<file path="src/rtl/simon_datapath.sv">
// Simon game datapath: timers, score/step counters, sequence LFSR, switch sync and LED mux.
// Optional switch debounce enabled by defining SIMON_DEBOUNCE_EN.
module simon_datapath #(
  parameter int unsigned TIMER_W    = 26,
  parameter int unsigned TIMER_N    = 25000000,
  parameter int unsigned TIMER_MAX  = 50000000,
  parameter int unsigned UTIMER_MAX = 50000000,
  parameter int unsigned SCORE_W    = 4,
  parameter logic [7:0]  LFSR_SEED  = 8'hA5,
  parameter int unsigned DEB_CYCLES = 16
) (
  input  logic               clk,
  input  logic               rst,
  input  logic               timerCntEn,
  input  logic               timerRst,
  input  logic               uTimerCntEn,
  input  logic               uTimerRst,
  input  logic               scoreCntEn,
  input  logic               scoreCntRst,
  input  logic               seqCntEn,
  input  logic               seqCntRst,
  input  logic               rndSeqEn,
  input  logic               rndSeqRst,
  input  logic               lightAllSl,
  input  logic               lightRndSl,
  input  logic               simonsTurn,
  input  logic [3:0]         switches,
  output logic               timerGtN,
  output logic               timerOut,
  output logic               uTimerOut,
  output logic               seqEqScore,
  output logic               anySwitch,
  output logic               switchMatch,
  output logic [3:0]         leds,
  output logic [SCORE_W-1:0] score
);

  localparam logic [TIMER_W-1:0] T_N   = TIMER_W'(TIMER_N);
  localparam logic [TIMER_W-1:0] T_MAX = TIMER_W'(TIMER_MAX);
  localparam logic [TIMER_W-1:0] U_MAX = TIMER_W'(UTIMER_MAX);
  localparam logic [SCORE_W-1:0] S_MAX = '1;
  // An all-zero LFSR would lock up, so a zero seed is replaced.
  localparam logic [7:0]         SEED  = (LFSR_SEED == 8'h00) ? 8'h01 : LFSR_SEED;

  if (TIMER_N >= TIMER_MAX || DEB_CYCLES == 0) begin : g_param_check
    $error("simon_datapath: need TIMER_N < TIMER_MAX and DEB_CYCLES > 0");
  end

  logic [TIMER_W-1:0] tcnt_q, tcnt_d;
  logic [TIMER_W-1:0] ucnt_q, ucnt_d;
  logic [SCORE_W-1:0] score_q, score_d;
  logic [SCORE_W-1:0] step_q, step_d;
  logic [7:0]         lfsr_q, lfsr_d;
  logic [3:0]         sw_meta_q, sw_meta_d;
  logic [3:0]         sw_s_q, sw_s_d;
  logic [3:0]         leds_q, leds_d;
  logic [3:0]         expected;
  logic [3:0]         sw_eff;

  assign expected = 4'b0001 << lfsr_q[1:0];

  always_comb begin
    tcnt_d    = tcnt_q;
    ucnt_d    = ucnt_q;
    score_d   = score_q;
    step_d    = step_q;
    lfsr_d    = lfsr_q;
    sw_meta_d = switches;
    sw_s_d    = sw_meta_q;

    if (timerRst)                            tcnt_d = '0;
    else if (timerCntEn && tcnt_q != T_MAX)  tcnt_d = tcnt_q + TIMER_W'(1);

    if (uTimerRst)                           ucnt_d = '0;
    else if (uTimerCntEn && ucnt_q != U_MAX) ucnt_d = ucnt_q + TIMER_W'(1);

    if (scoreCntRst)                         score_d = '0;
    else if (scoreCntEn && score_q != S_MAX) score_d = score_q + SCORE_W'(1);

    if (seqCntRst)                           step_d = '0;
    else if (seqCntEn && step_q != S_MAX)    step_d = step_q + SCORE_W'(1);

    if (rndSeqRst)     lfsr_d = SEED;
    else if (rndSeqEn) lfsr_d = {lfsr_q[6:0], lfsr_q[7] ^ lfsr_q[5] ^ lfsr_q[4] ^ lfsr_q[3]};

    if (lightAllSl)      leds_d = 4'hF;
    else if (lightRndSl) leds_d = expected;
    else if (simonsTurn) leds_d = '0;
    else                 leds_d = sw_eff;
  end

  always_ff @(posedge clk) begin
    if (rst) begin
      tcnt_q    <= '0;
      ucnt_q    <= '0;
      score_q   <= '0;
      step_q    <= '0;
      lfsr_q    <= SEED;
      sw_meta_q <= '0;
      sw_s_q    <= '0;
      leds_q    <= '0;
    end else begin
      tcnt_q    <= tcnt_d;
      ucnt_q    <= ucnt_d;
      score_q   <= score_d;
      step_q    <= step_d;
      lfsr_q    <= lfsr_d;
      sw_meta_q <= sw_meta_d;
      sw_s_q    <= sw_s_d;
      leds_q    <= leds_d;
    end
  end

`ifdef SIMON_DEBOUNCE_EN
  localparam int unsigned      DEB_W    = $clog2(DEB_CYCLES + 1);
  localparam logic [DEB_W-1:0] DEB_LAST = DEB_W'(DEB_CYCLES - 1);

  logic [3:0]       deb_q, deb_d;
  logic [DEB_W-1:0] dcnt_q [4];
  logic [DEB_W-1:0] dcnt_d [4];

  // Count consecutive cycles the synchronised bit disagrees with the debounced bit;
  // any agreement restarts the count, and the bit flips on the DEB_CYCLES-th disagreement.
  always_comb begin
    deb_d = deb_q;
    for (int unsigned i = 0; i < 4; i++) begin
      dcnt_d[i] = '0;
      if (sw_s_q[i] != deb_q[i]) begin
        if (dcnt_q[i] == DEB_LAST) deb_d[i] = sw_s_q[i];
        else                       dcnt_d[i] = dcnt_q[i] + DEB_W'(1);
      end
    end
  end

  always_ff @(posedge clk) begin
    if (rst) begin
      deb_q <= '0;
      for (int unsigned i = 0; i < 4; i++) dcnt_q[i] <= '0;
    end else begin
      deb_q <= deb_d;
      for (int unsigned i = 0; i < 4; i++) dcnt_q[i] <= dcnt_d[i];
    end
  end

  assign sw_eff = deb_q;
`else
  assign sw_eff = sw_s_q;
`endif

  assign timerGtN    = (tcnt_q > T_N);
  assign timerOut    = (tcnt_q == T_MAX);
  assign uTimerOut   = (ucnt_q == U_MAX);
  assign seqEqScore  = (step_q == score_q);
  assign anySwitch   = |sw_eff;
  assign switchMatch = (sw_eff == expected);
  assign leds        = leds_q;
  assign score       = score_q;

endmodule

</file>
<file path="config.mk">
export PLATFORM = asap7
export DESIGN_NAME = simon_datapath
export DESIGN_NICKNAME = d
export VERILOG_FILES = /design/src/rtl/simon_datapath.sv
export SDC_FILE = /design/constraint.sdc
export NUM_CORES = 1
export LEC_CHECK = 0
export BUFFER_PORTS_ARGS = -buffer_cell BUFx2_ASAP7_75t_R
export CORE_MARGIN = 0.5
export CORE_UTILIZATION = 55
export CORNER = WC
export DETAILED_ROUTE_END_ITERATION = 8
export HOLD_SLACK_MARGIN = 2.0
export PLACE_DENSITY = 0.85
export SETUP_SLACK_MARGIN = 15.0
export SKIP_CTS_REPAIR_TIMING = 1
export SLEW_MARGIN = 20
export SYNTH_ARGS = -nofsm -noshare
export SYNTH_HDL_FRONTEND = slang
export SYNTH_SLANG_ARGS = --single-unit
</file>
<file path="constraint.sdc">
# times in ps, capacitances in fF
create_clock -name clk -period 676 [get_ports clk]
set_input_delay 169 -clock clk [delete_from_list [all_inputs] [get_ports clk]]
set_output_delay 169 -clock clk [all_outputs]
set_load 5 [all_outputs]
</file>
After elaboration in Yosys (flattened, before gate mapping)
Index checks and enable logic that the tools add are counted.
{"block": "totals", "regBits": 80, "input_bits": 19, "elab_cells": 38}
{"block": "classes", "add_sub_neg": 4, "magnitude_cmp": 1, "eq_ne": 8, "shift": 1, "muxes": 3, "bitwise_logic": 3, "reduce_logical": 10}
{"cell": "26-bit by 1-bit adder with 26-bit output (second input constant)", "n": 2}
{"cell": "26-bit == test (second input constant)", "n": 2}
{"cell": "26-bit != test (second input constant)", "n": 2}
{"cell": "26-bit by 25-bit greater-than comparator with 1-bit output (second input constant)", "n": 1}
{"cell": "4-bit 2-to-1 mux", "n": 3}
{"cell": "2-bit OR reduction", "n": 5}
{"cell": "4-bit by 1-bit adder with 4-bit output (second input constant)", "n": 2}
{"cell": "4-bit == test", "n": 2}
{"cell": "4-bit != test (second input constant)", "n": 2}
{"cell": "1-bit logical AND", "n": 4}
{"cell": "4-bit OR reduction", "n": 1}
{"cell": "1-bit by 2-bit << shifter with 4-bit output (first input constant)", "n": 1}
{"cell": "1-bit bitwise XOR", "n": 3}

Depth between registers and ports, before layout
Gate-level depths: netlist (run 1).
{"block": "depth", "ltp_word": 3, "mapped_depth": 10, "depth_no_buf": 7}

Worst setup path after synthesis (run 1)
Ideal clock, no wire load.
{"block": "synth_path", "path_type": "register to output", "startpoint": "register tcnt_q[21]", "endpoint": "output port timerGtN", "arrival_ps": 414.0, "setup_slack_ps": 93.0, "stages_incl_launch_ff": 7, "path_cell_list": "DFFHQNx1 > OR4x1 > OR5x1 > OR3x1 > OR4x1 > INVx1 > NOR2x1"}
{"block": "synth_between", "elab_chain_cells": 1}
{"element": "from (decl)", "line_no": "49", "source": "logic [TIMER_W-1:0] tcnt_q, tcnt_d;"}
{"element": "from (signal assigned)", "line_no": "103", "source": "tcnt_q <= tcnt_d;"}
{"element": "26-bit by 25-bit greater-than comparator with 1-bit output", "line_no": "150", "source": "assign timerGtN = (tcnt_q > T_N);"}
{"element": "to (decl)", "line_no": "28", "source": "output logic timerGtN,"}
No other way between the ends.

Worst setup path after layout (run 1)
{"block": "layout_path", "startpoint": "register tcnt_q[20]", "endpoint": "output port timerGtN"}
Same word-level chain as after synthesis.

==> results of run 1 <==
## final cells by class
type | instances | area share, %
clock buffers | 11 | 1.89
clock inverters | 5 | 1.16
inverters | 49 | 3.44
multi-input cells | 300 | 47.7
flip-flops and latches | 80 | 36.5
well taps | 74 | 3.38
repair buffers | 51 | 5.93
## metal layers
metal | up-vias | routed length [µm] | global-route usage [%]
M4 | 24 | 88 | 2.26
M7 | - | 0 | 0
M5 | 0 | 21 | 3.58
M3 | 207 | 449 | 17.9
M2 | 2148 | 366 | 22.0
M1 | 1630 | - | -
M6 | 0 | 0 | 0
## power groups by stage
stage / logic [mW] / clock network [mW] / registers, mW
after CTS: 0.0147 / 0.0713 / 0.113
after detailed placement: 0.0147 / 0 / 0.117
after global placement: 0.0145 / 0 / 0.117
after global routing: 0.0154 / 0.0754 / 0.113
final: 0.0147 / 0.0707 / 0.113
after floorplan: 0.0121 / 0 / 0.117
## metrics by stage
step | cells | hold WS (ps) | util, %
after floorplan | 456 | 71.2 | -
after global placement | 540 | 72.6 | 59.7
after detailed placement | 540 | 72.9 | 59.7
after CTS | 556 | 71.2 | 61.6
after global routing | 570 | 63.1 | 62.7
final | 570 | 70.7 | 62.7
## logic make-up (layout without fill, tap and decap cells)
kind of cell | Yosys count | count (layout)
DFF | 80 | 80
AOI/OAI and AO/OA | 61 | 61
buffers and inverters | 76 | 116
and+or+nand+nor | 220 | 220
xor gates and xnor gates | 19 | 19
## cell usage after synthesis (all sizes together)
cell / count / area [µm²]
INV: 49 / 2.20
DFFHQN: 80 / 23.3
NOR3: 3 / 0.481
NAND3: 1 / 0.160
NOR2: 26 / 2.27
XNOR2: 13 / 2.08
AOI211: 1 / 0.175
OR3: 28 / 2.46
AOI21: 3 / 0.350
OR4: 24 / 2.52
OA211: 14 / 1.63
AO21: 14 / 1.22
AND3: 36 / 3.21
OAI21: 12 / 1.40
OA21: 12 / 1.22
AO31: 1 / 0.233
AND2: 25 / 2.19
AO32: 4 / 0.467
NAND2: 33 / 3.00
XOR2: 6 / 0.962
AND5: 4 / 0.467
OR5: 8 / 0.948
OR2: 18 / 1.60
BUF: 27 / 2.20
AND4: 14 / 1.43
## flip-flops by register name (all words and copies together), names as in the netlist
name       count
sw_meta_q      4
score          4
step_q         4
tcnt_q        26
sw_eff         4
lfsr_q         8
leds           4
ucnt_q        26
## worst max path at each step
stage / startpoint / endpoint / cells past startpoint
finish: tcnt_q[20] / timerGtN / 7
global route: tcnt_q[20] / timerGtN / 7
CTS: tcnt_q[18] / timerGtN / 7
detailed placement: uTimerCntEn / ucnt_q[25] / 7
global placement: uTimerCntEn / ucnt_q[25] / 7
floorplan: tcnt_q[21] / timerGtN / 6
==> key figures, run 1 <==
Clock network
  • Number of clock sinks seen by CTS: 80
  • Buffer type at the clock tree root: BUFx2
  • Insertion delay to the later sink of the worst-skew pair: 107 ps
  • Num CTS Buffers: 9
  • Worst-case clock buffer depth: 2
  • H-tree levels: 3
  • Clk slew on worst S/H paths: about 67 ps
  • TritonCTS clock tree: built

Worst setup path
  • Crit path largest cell delay: 99 ps
  • Worst reg2reg endpoint: tcnt_q[16]
  • Worst r2r path cells: 8
  • Setup slack, reg-to-reg: 144 ps
  • Critical register-to-register path startpoint: tcnt_q[20]
  • Combined buffer and inverter count along the critical path: 2
  • Cell Chain, Critical Path: OR4x1 -> OR5x1 -> OR3x1 -> OR4x1 -> INVx1 -> NOR2x1 -> BUFx3
  • Crit path launch type: flop
  • Slowest-stage cell, CP: DFFHQNx1
  • Critical Path Sink Type: output pin
  • Setup CP Type: flop to output pin
  • Critical path arrival: between 500 and 600 ps
  • Top Family by Delay on Critical Path: simple AND/OR/NAND/NOR gates
  • Cell repeated most along the worst path: OR4x1
  • Top fanout value on the critical path: 3
  • Req. time, crit path: between 500 and 600 ps

Outcome
  • Violations in the final reports: negative setup slack
  • Result of the run: finished, violations left

Finish
  • Most frequent cells in the layout: DFFHQNx1, BUFx2, INVx1
  • Combined flip-flop and latch cell area: 23.3 µm²
  • Net count reported at finish: 510
  • Multi-input gate area: 30.5 µm²
  • Antenna diode count: 0
  • Ratio of cells with drive above 1 in the final layout: 34.5%
  • Most common cell after layout, fill and taps aside: DFFHQNx1
  • Fin area: 63.9 µm²
  • Filler cells: around 500
  • Area growth from synthesis to final layout: 9.79%

Routing
  • Routed vias/inst: 7.03
  • Initial DRC count: 122
  • Via total after detailed routing: 4009
  • Count of antenna-violating nets left after detailed routing: 0
  • First-pass iteration count of the detailed router: 4
  • Sum of routed wire length over all layers: 927 µm
  • Routed wire per std cell: 1.63 µm
  • Final routed DRC violation total: 0

Placed design
  • HPWL Detailed: ~660 µm
  • Worst setup timing slack at the placement stage: 61.8 ps
  • Instance area after placement: about 61 µm²
  • IO Port Bufs: 32
  • Placer's final routability congestion estimate: 0.547

Floorplanning
  • Die area: around 130 µm²
  • Number of top-level design ports: 33
  • Die boundary width: roughly 11 µm
  • Placement Rows: 37
  • Area of the placeable core: between 100 and 150 µm²
  • Effective utilization at floorplan: between 50 and 60%
  • Vertical die dimension: between 10 and 15 µm

Timing
  • Final clock period utilization by the worst path: 102%
  • Sum Neg Setup Slack: -16.7 ps
  • Relative slew slack: 26.4%
  • Final Hold Violating Endpoints: 0
  • Slew at the pin with the worst max-slew slack: between 200 and 250 ps
  • Setup violation total in the final timing report: 1
  • Number of max-slew violations in the final report: 0
  • Post-route worst setup slack: -16.7 ps
  • Setup repair after global routing missed its margin: true
  • Minimum period implied by the final worst setup slack: 693 ps
  • Setup skew after layout: roughly 12 ps
  • Maximum clock rate: approximately 1.4 GHz

GRT
  • First-pass GRT wire length: 1530 µm
  • Global-route usage over all layers: under 10%
  • Vias in the first global route: 3616
  • Maximum number of pins on one net before global-route repair: 24
  • Overflow left after global routing: 0

Synth
  • Flop and latch count out of synthesis: 80
  • Main combinational cell family by area after synthesis: simple AND/OR/NAND/NOR gates
  • XOR/XNOR share of the synthesized area: 5.23%
  • Synthesized area per cell: about 0.13 µm²
  • Gate count after technology mapping: approximately 460
  • Number of distinct standard cells referenced by the synthesized netlist: 35
  • Net count of the mapped netlist: 475
  • Synth warnings: 1
  • Adder-Cell Fraction of Synth Area: 0%
  • Proportion of synthesized chip area in sequential cells: 40.1%
  • Complex-gate fraction of the synthesized area: 11.5%
  • Area fraction in and, or, nand and nor cells after synthesis: roughly 36%
  • Syn Std Cell Area: 58.2 µm²

Pwr
  • Net switching power: 51.3 µW
  • Clock power share: 35.7%
  • Power Internal: 146 µW
  • Power per Cell Area: 3100 nW/µm²
  • Switching share of power: 25.8%
  • Total Power: 198 µW
  • Sequential power share: 56.9%
  • Peak supply drop: 1.49 mV
  • Standby leakage power: between 800 and 900 nW
  • Combinational share of power: 7.4%

Job
  • Max_cap viols: 0

Hold path
  • Startpoint of the worst hold path: sw_meta_q[2]
  • Worst Hold Depth: 1
  • Destination of the worst hold path: sw_eff[2]
  • Worst Hold Class: flop to flop
Power figures use the tool's default switching activity.
==> run 2, diff against run 1 <==
--- a/config.mk
+++ b/config.mk
@@ -6,13 +6,14 @@
 export NUM_CORES = 1
 export LEC_CHECK = 0
 export BUFFER_PORTS_ARGS = -buffer_cell BUFx2_ASAP7_75t_R
+export CORE_ASPECT_RATIO = 1.2
 export CORE_MARGIN = 0.5
 export CORE_UTILIZATION = 55
 export CORNER = WC
 export DETAILED_ROUTE_END_ITERATION = 8
 export HOLD_SLACK_MARGIN = 2.0
 export PLACE_DENSITY = 0.85
-export SETUP_SLACK_MARGIN = 15.0
+export SETUP_SLACK_MARGIN = 30.0
 export SKIP_CTS_REPAIR_TIMING = 1
 export SLEW_MARGIN = 20
 export SYNTH_ARGS = -nofsm -noshare
==> run 2 against run 1 <==
  * The run still ends with negative setup slack unresolved
  * Non-clock buffer count is 3 lower
  * Die area hardly changed
  * Final cell count is 0.88% higher
  * First-iteration DRC count is 39% lower
  * Critical path depth stayed put
  * Fmax is 1.3% higher
  * Clock-buffer cell count is 3 higher
  * Clock power is 21% higher
  * Critical endpoint unchanged
  * Highest routed layer unchanged
==> key figures, run 2 (synthesis gave the netlist of run 1 again) <==
Placed design
  • Instance area after placement: 61.0 µm² (+0.26%)
  • Worst setup timing slack at the placement stage: 45.1 ps (-16.8 ps)
  • Placed cells: 547 (+1.3%)
  • IO Port Bufs: 32 (unchanged)
  • Placer's final routability congestion estimate: 0.547 (about the same)
  • HPWL Detailed: 657 µm (-0.51%)

Timing
  • Final clock period utilization by the worst path: 101% (-1.3 points)
  • Relative slew slack: 29.4% (+3.0 points)
  • Post-route worst setup slack: -7.70 ps (+9.00 ps)
  • Setup violation total in the final timing report: 1 (unchanged)
  • Sum Neg Setup Slack: -7.70 ps (+9.00 ps)
  • Slew at the pin with the worst max-slew slack: 226 ps (-9.61 ps)
  • Maximum clock rate: 1.46 GHz (+1.3%)
  • Setup repair after global routing missed its margin: true
  • Setup skew after layout: 6.07 ps (-6.32 ps)
  • Final Hold Violating Endpoints: 0 (unchanged)
  • Minimum period implied by the final worst setup slack: 684 ps (-9.00 ps)
  • Number of max-slew violations in the final report: 0 (unchanged)

Finish
  • Ratio of cells with drive above 1 in the final layout: 34.1% (-0.40 points)
  • Most common cell after layout, fill and taps aside: DFFHQNx1
  • Top Registers: tcnt_q x26, ucnt_q x26, lfsr_q x8
  • Fin area: 64.2 µm² (+0.48%)
  • Filler cells: 510 (+1.6%)
  • Most frequent cells in the layout: DFFHQNx1, INVx1, BUFx2
  • Net count reported at finish: 507 (-0.59%)
  • Post-route non-filler standard cell count: 575 (+0.88%)
  • Antenna diode count: 0 (unchanged)
  • Area growth from synthesis to final layout: 10.3%

GRT
  • First-pass GRT wire length: 1500 µm (-2.3%)
  • Overflow left after global routing: 0 (unchanged)
  • Vias in the first global route: 3560 (-1.5%)
  • Maximum number of pins on one net before global-route repair: 24 (unchanged)
  • Global-route usage over all layers: 8.80% (-0.55 points)

Clock network
  • Number of clock sinks seen by CTS: 80 (unchanged)
  • Buffer type at the clock tree root: BUFx4
  • TritonCTS clock tree: built
  • Worst-case clock buffer depth: 2 (unchanged)
  • Num CTS Buffers: 9 (unchanged)
  • Clk slew on worst S/H paths: 39 ps (-28 ps)
  • Insertion delay to the later sink of the worst-skew pair: 92 ps (-15 ps)
  • H-tree levels: 3 (unchanged)

Routing
  • Via total after detailed routing: 3939 (-1.7%)
  • Routed vias/inst: 6.85 (-2.6%)
  • Sum of routed wire length over all layers: 906 µm (-2.3%)
  • Count of antenna-violating nets left after detailed routing: 0 (unchanged)
  • First-pass iteration count of the detailed router: 4 (unchanged)
  • Amount of wire on M4 after detailed routing: 61 µm (-31%)
  • Final routed DRC violation total: 0 (unchanged)
  • Routed wire per std cell: 1.58 µm (-3.1%)
  • Sum of routed wire segments on M2: 345 µm (-5.7%)
  • Total M3 wirelength after detailed routing: 474 µm (+5.6%)
  • Initial DRC count: 74 (-39%)

Worst setup path
  • Req. time, crit path: 507 ps (about the same)
  • Crit path launch type: flop
  • Setup CP Type: flop to output pin
  • Critical path arrival: 515 ps (-9 ps)
  • Critical Path Sink Type: output pin
  • Top fanout value on the critical path: 4 (+1)

Floorplanning
  • Placement Rows: 41 (+11%)
  • Effective utilization at floorplan: 56.3% (-0.81 points)
  • Number of top-level design ports: 33 (unchanged)
  • Area of the placeable core: 103 µm² (+1.4%)
  • Die area: 128 µm² (about the same)
  • Vertical die dimension: 12.3 µm (+8.7%)
  • Die boundary width: 10.4 µm (-7.9%)

Outcome
  • Result of the run: finished, violations left
  • Violations in the final reports: negative setup slack

Pwr
  • Standby leakage power: 810 nW (+1.1%)
  • Total Power: 213 µW (+7.3%)
  • Power per Cell Area: 3310 nW/µm² (+6.8%)
  • Peak supply drop: 1.67 mV (+12%)

Job
  • Max_cap viols: 0 (unchanged)

Hold path
  • Worst Hold Class: flop to flop
## run 2: cell types whose count changed in the layout (fill, tap and decap cells not counted)
| cell | previous run | this run |
|---|---|---|
| INVx6 | 3 | 0 |
| BUFx2 | 57 | 46 |
| BUFx24 | 1 | 2 |
| CKINVDCx5p33 | 1 | 0 |
| BUFx3 | 2 | 3 |
| BUFx4 | 0 | 9 |
| INVx5 | 0 | 1 |
## run 2: worst max-delay path, stage by stage (launching register included)
cell and delay (ps):
DFFHQNx1 98, OR4x1 71, OR5x1 72, OR3x1 53, OR4x1 59, INVx1 18
NOR2x1 16, BUFx3 36
## run 2: cell type report
cell class	instances	area (µm²)	share of cell area (%)
Clock buffer	14	2.06	3.20
Clock inverter	2	0.175	0.272
Inverter	49	2.20	3.43
Multi-Input combinational cell	300	30.5	47.5
Sequential cell	80	23.3	36.3
Tap cell	82	2.39	3.72
Timing Repair Buffer	48	3.59	5.58
## run 2: where the power goes
group	internal [mW]	total, mW	switching (mW)
registers	0.111	0.113	0.00138
clock network	0.0475	0.0852	0.0376
logic	0.00641	0.0147	0.00772
total	0.165	0.213	0.0468
## run 2: final timing paths
path,startpoint,end,slack [ps],depth (start not counted)
worst min-delay path,sw_meta_q[3],sw_eff[3],67,1
worst max-delay path,tcnt_q[20],timerGtN,-8,7
worst min register to register,sw_meta_q[3],sw_eff[3],67,1
worst max register to register,tcnt_q[15],tcnt_q[11],144,7
## run 2: through the flow
stage	hold slack, ps	util, %
5_1_grt	71.9	62.1
3_3_place_gp	71.9	59.0
3_5_place_dp	72.7	59.0
6_report	67.0	62.1
2_1_floorplan	71.2	-
4_1_cts	68.4	61.2
## run 2: metal layers
| metal | global-route usage (%) | vias to the layer above | share of wire (%) |
|---|---|---|---|
| M1 | - | 1624 | - |
| M2 | 18.8 | 2101 | 38 |
| M3 | 18.5 | 178 | 52 |
| M4 | 2.29 | 36 | 6.7 |
| M5 | 3.23 | 0 | 2.8 |
| M6 | 0 | 0 | 0 |
| M7 | 0 | - | 0 |
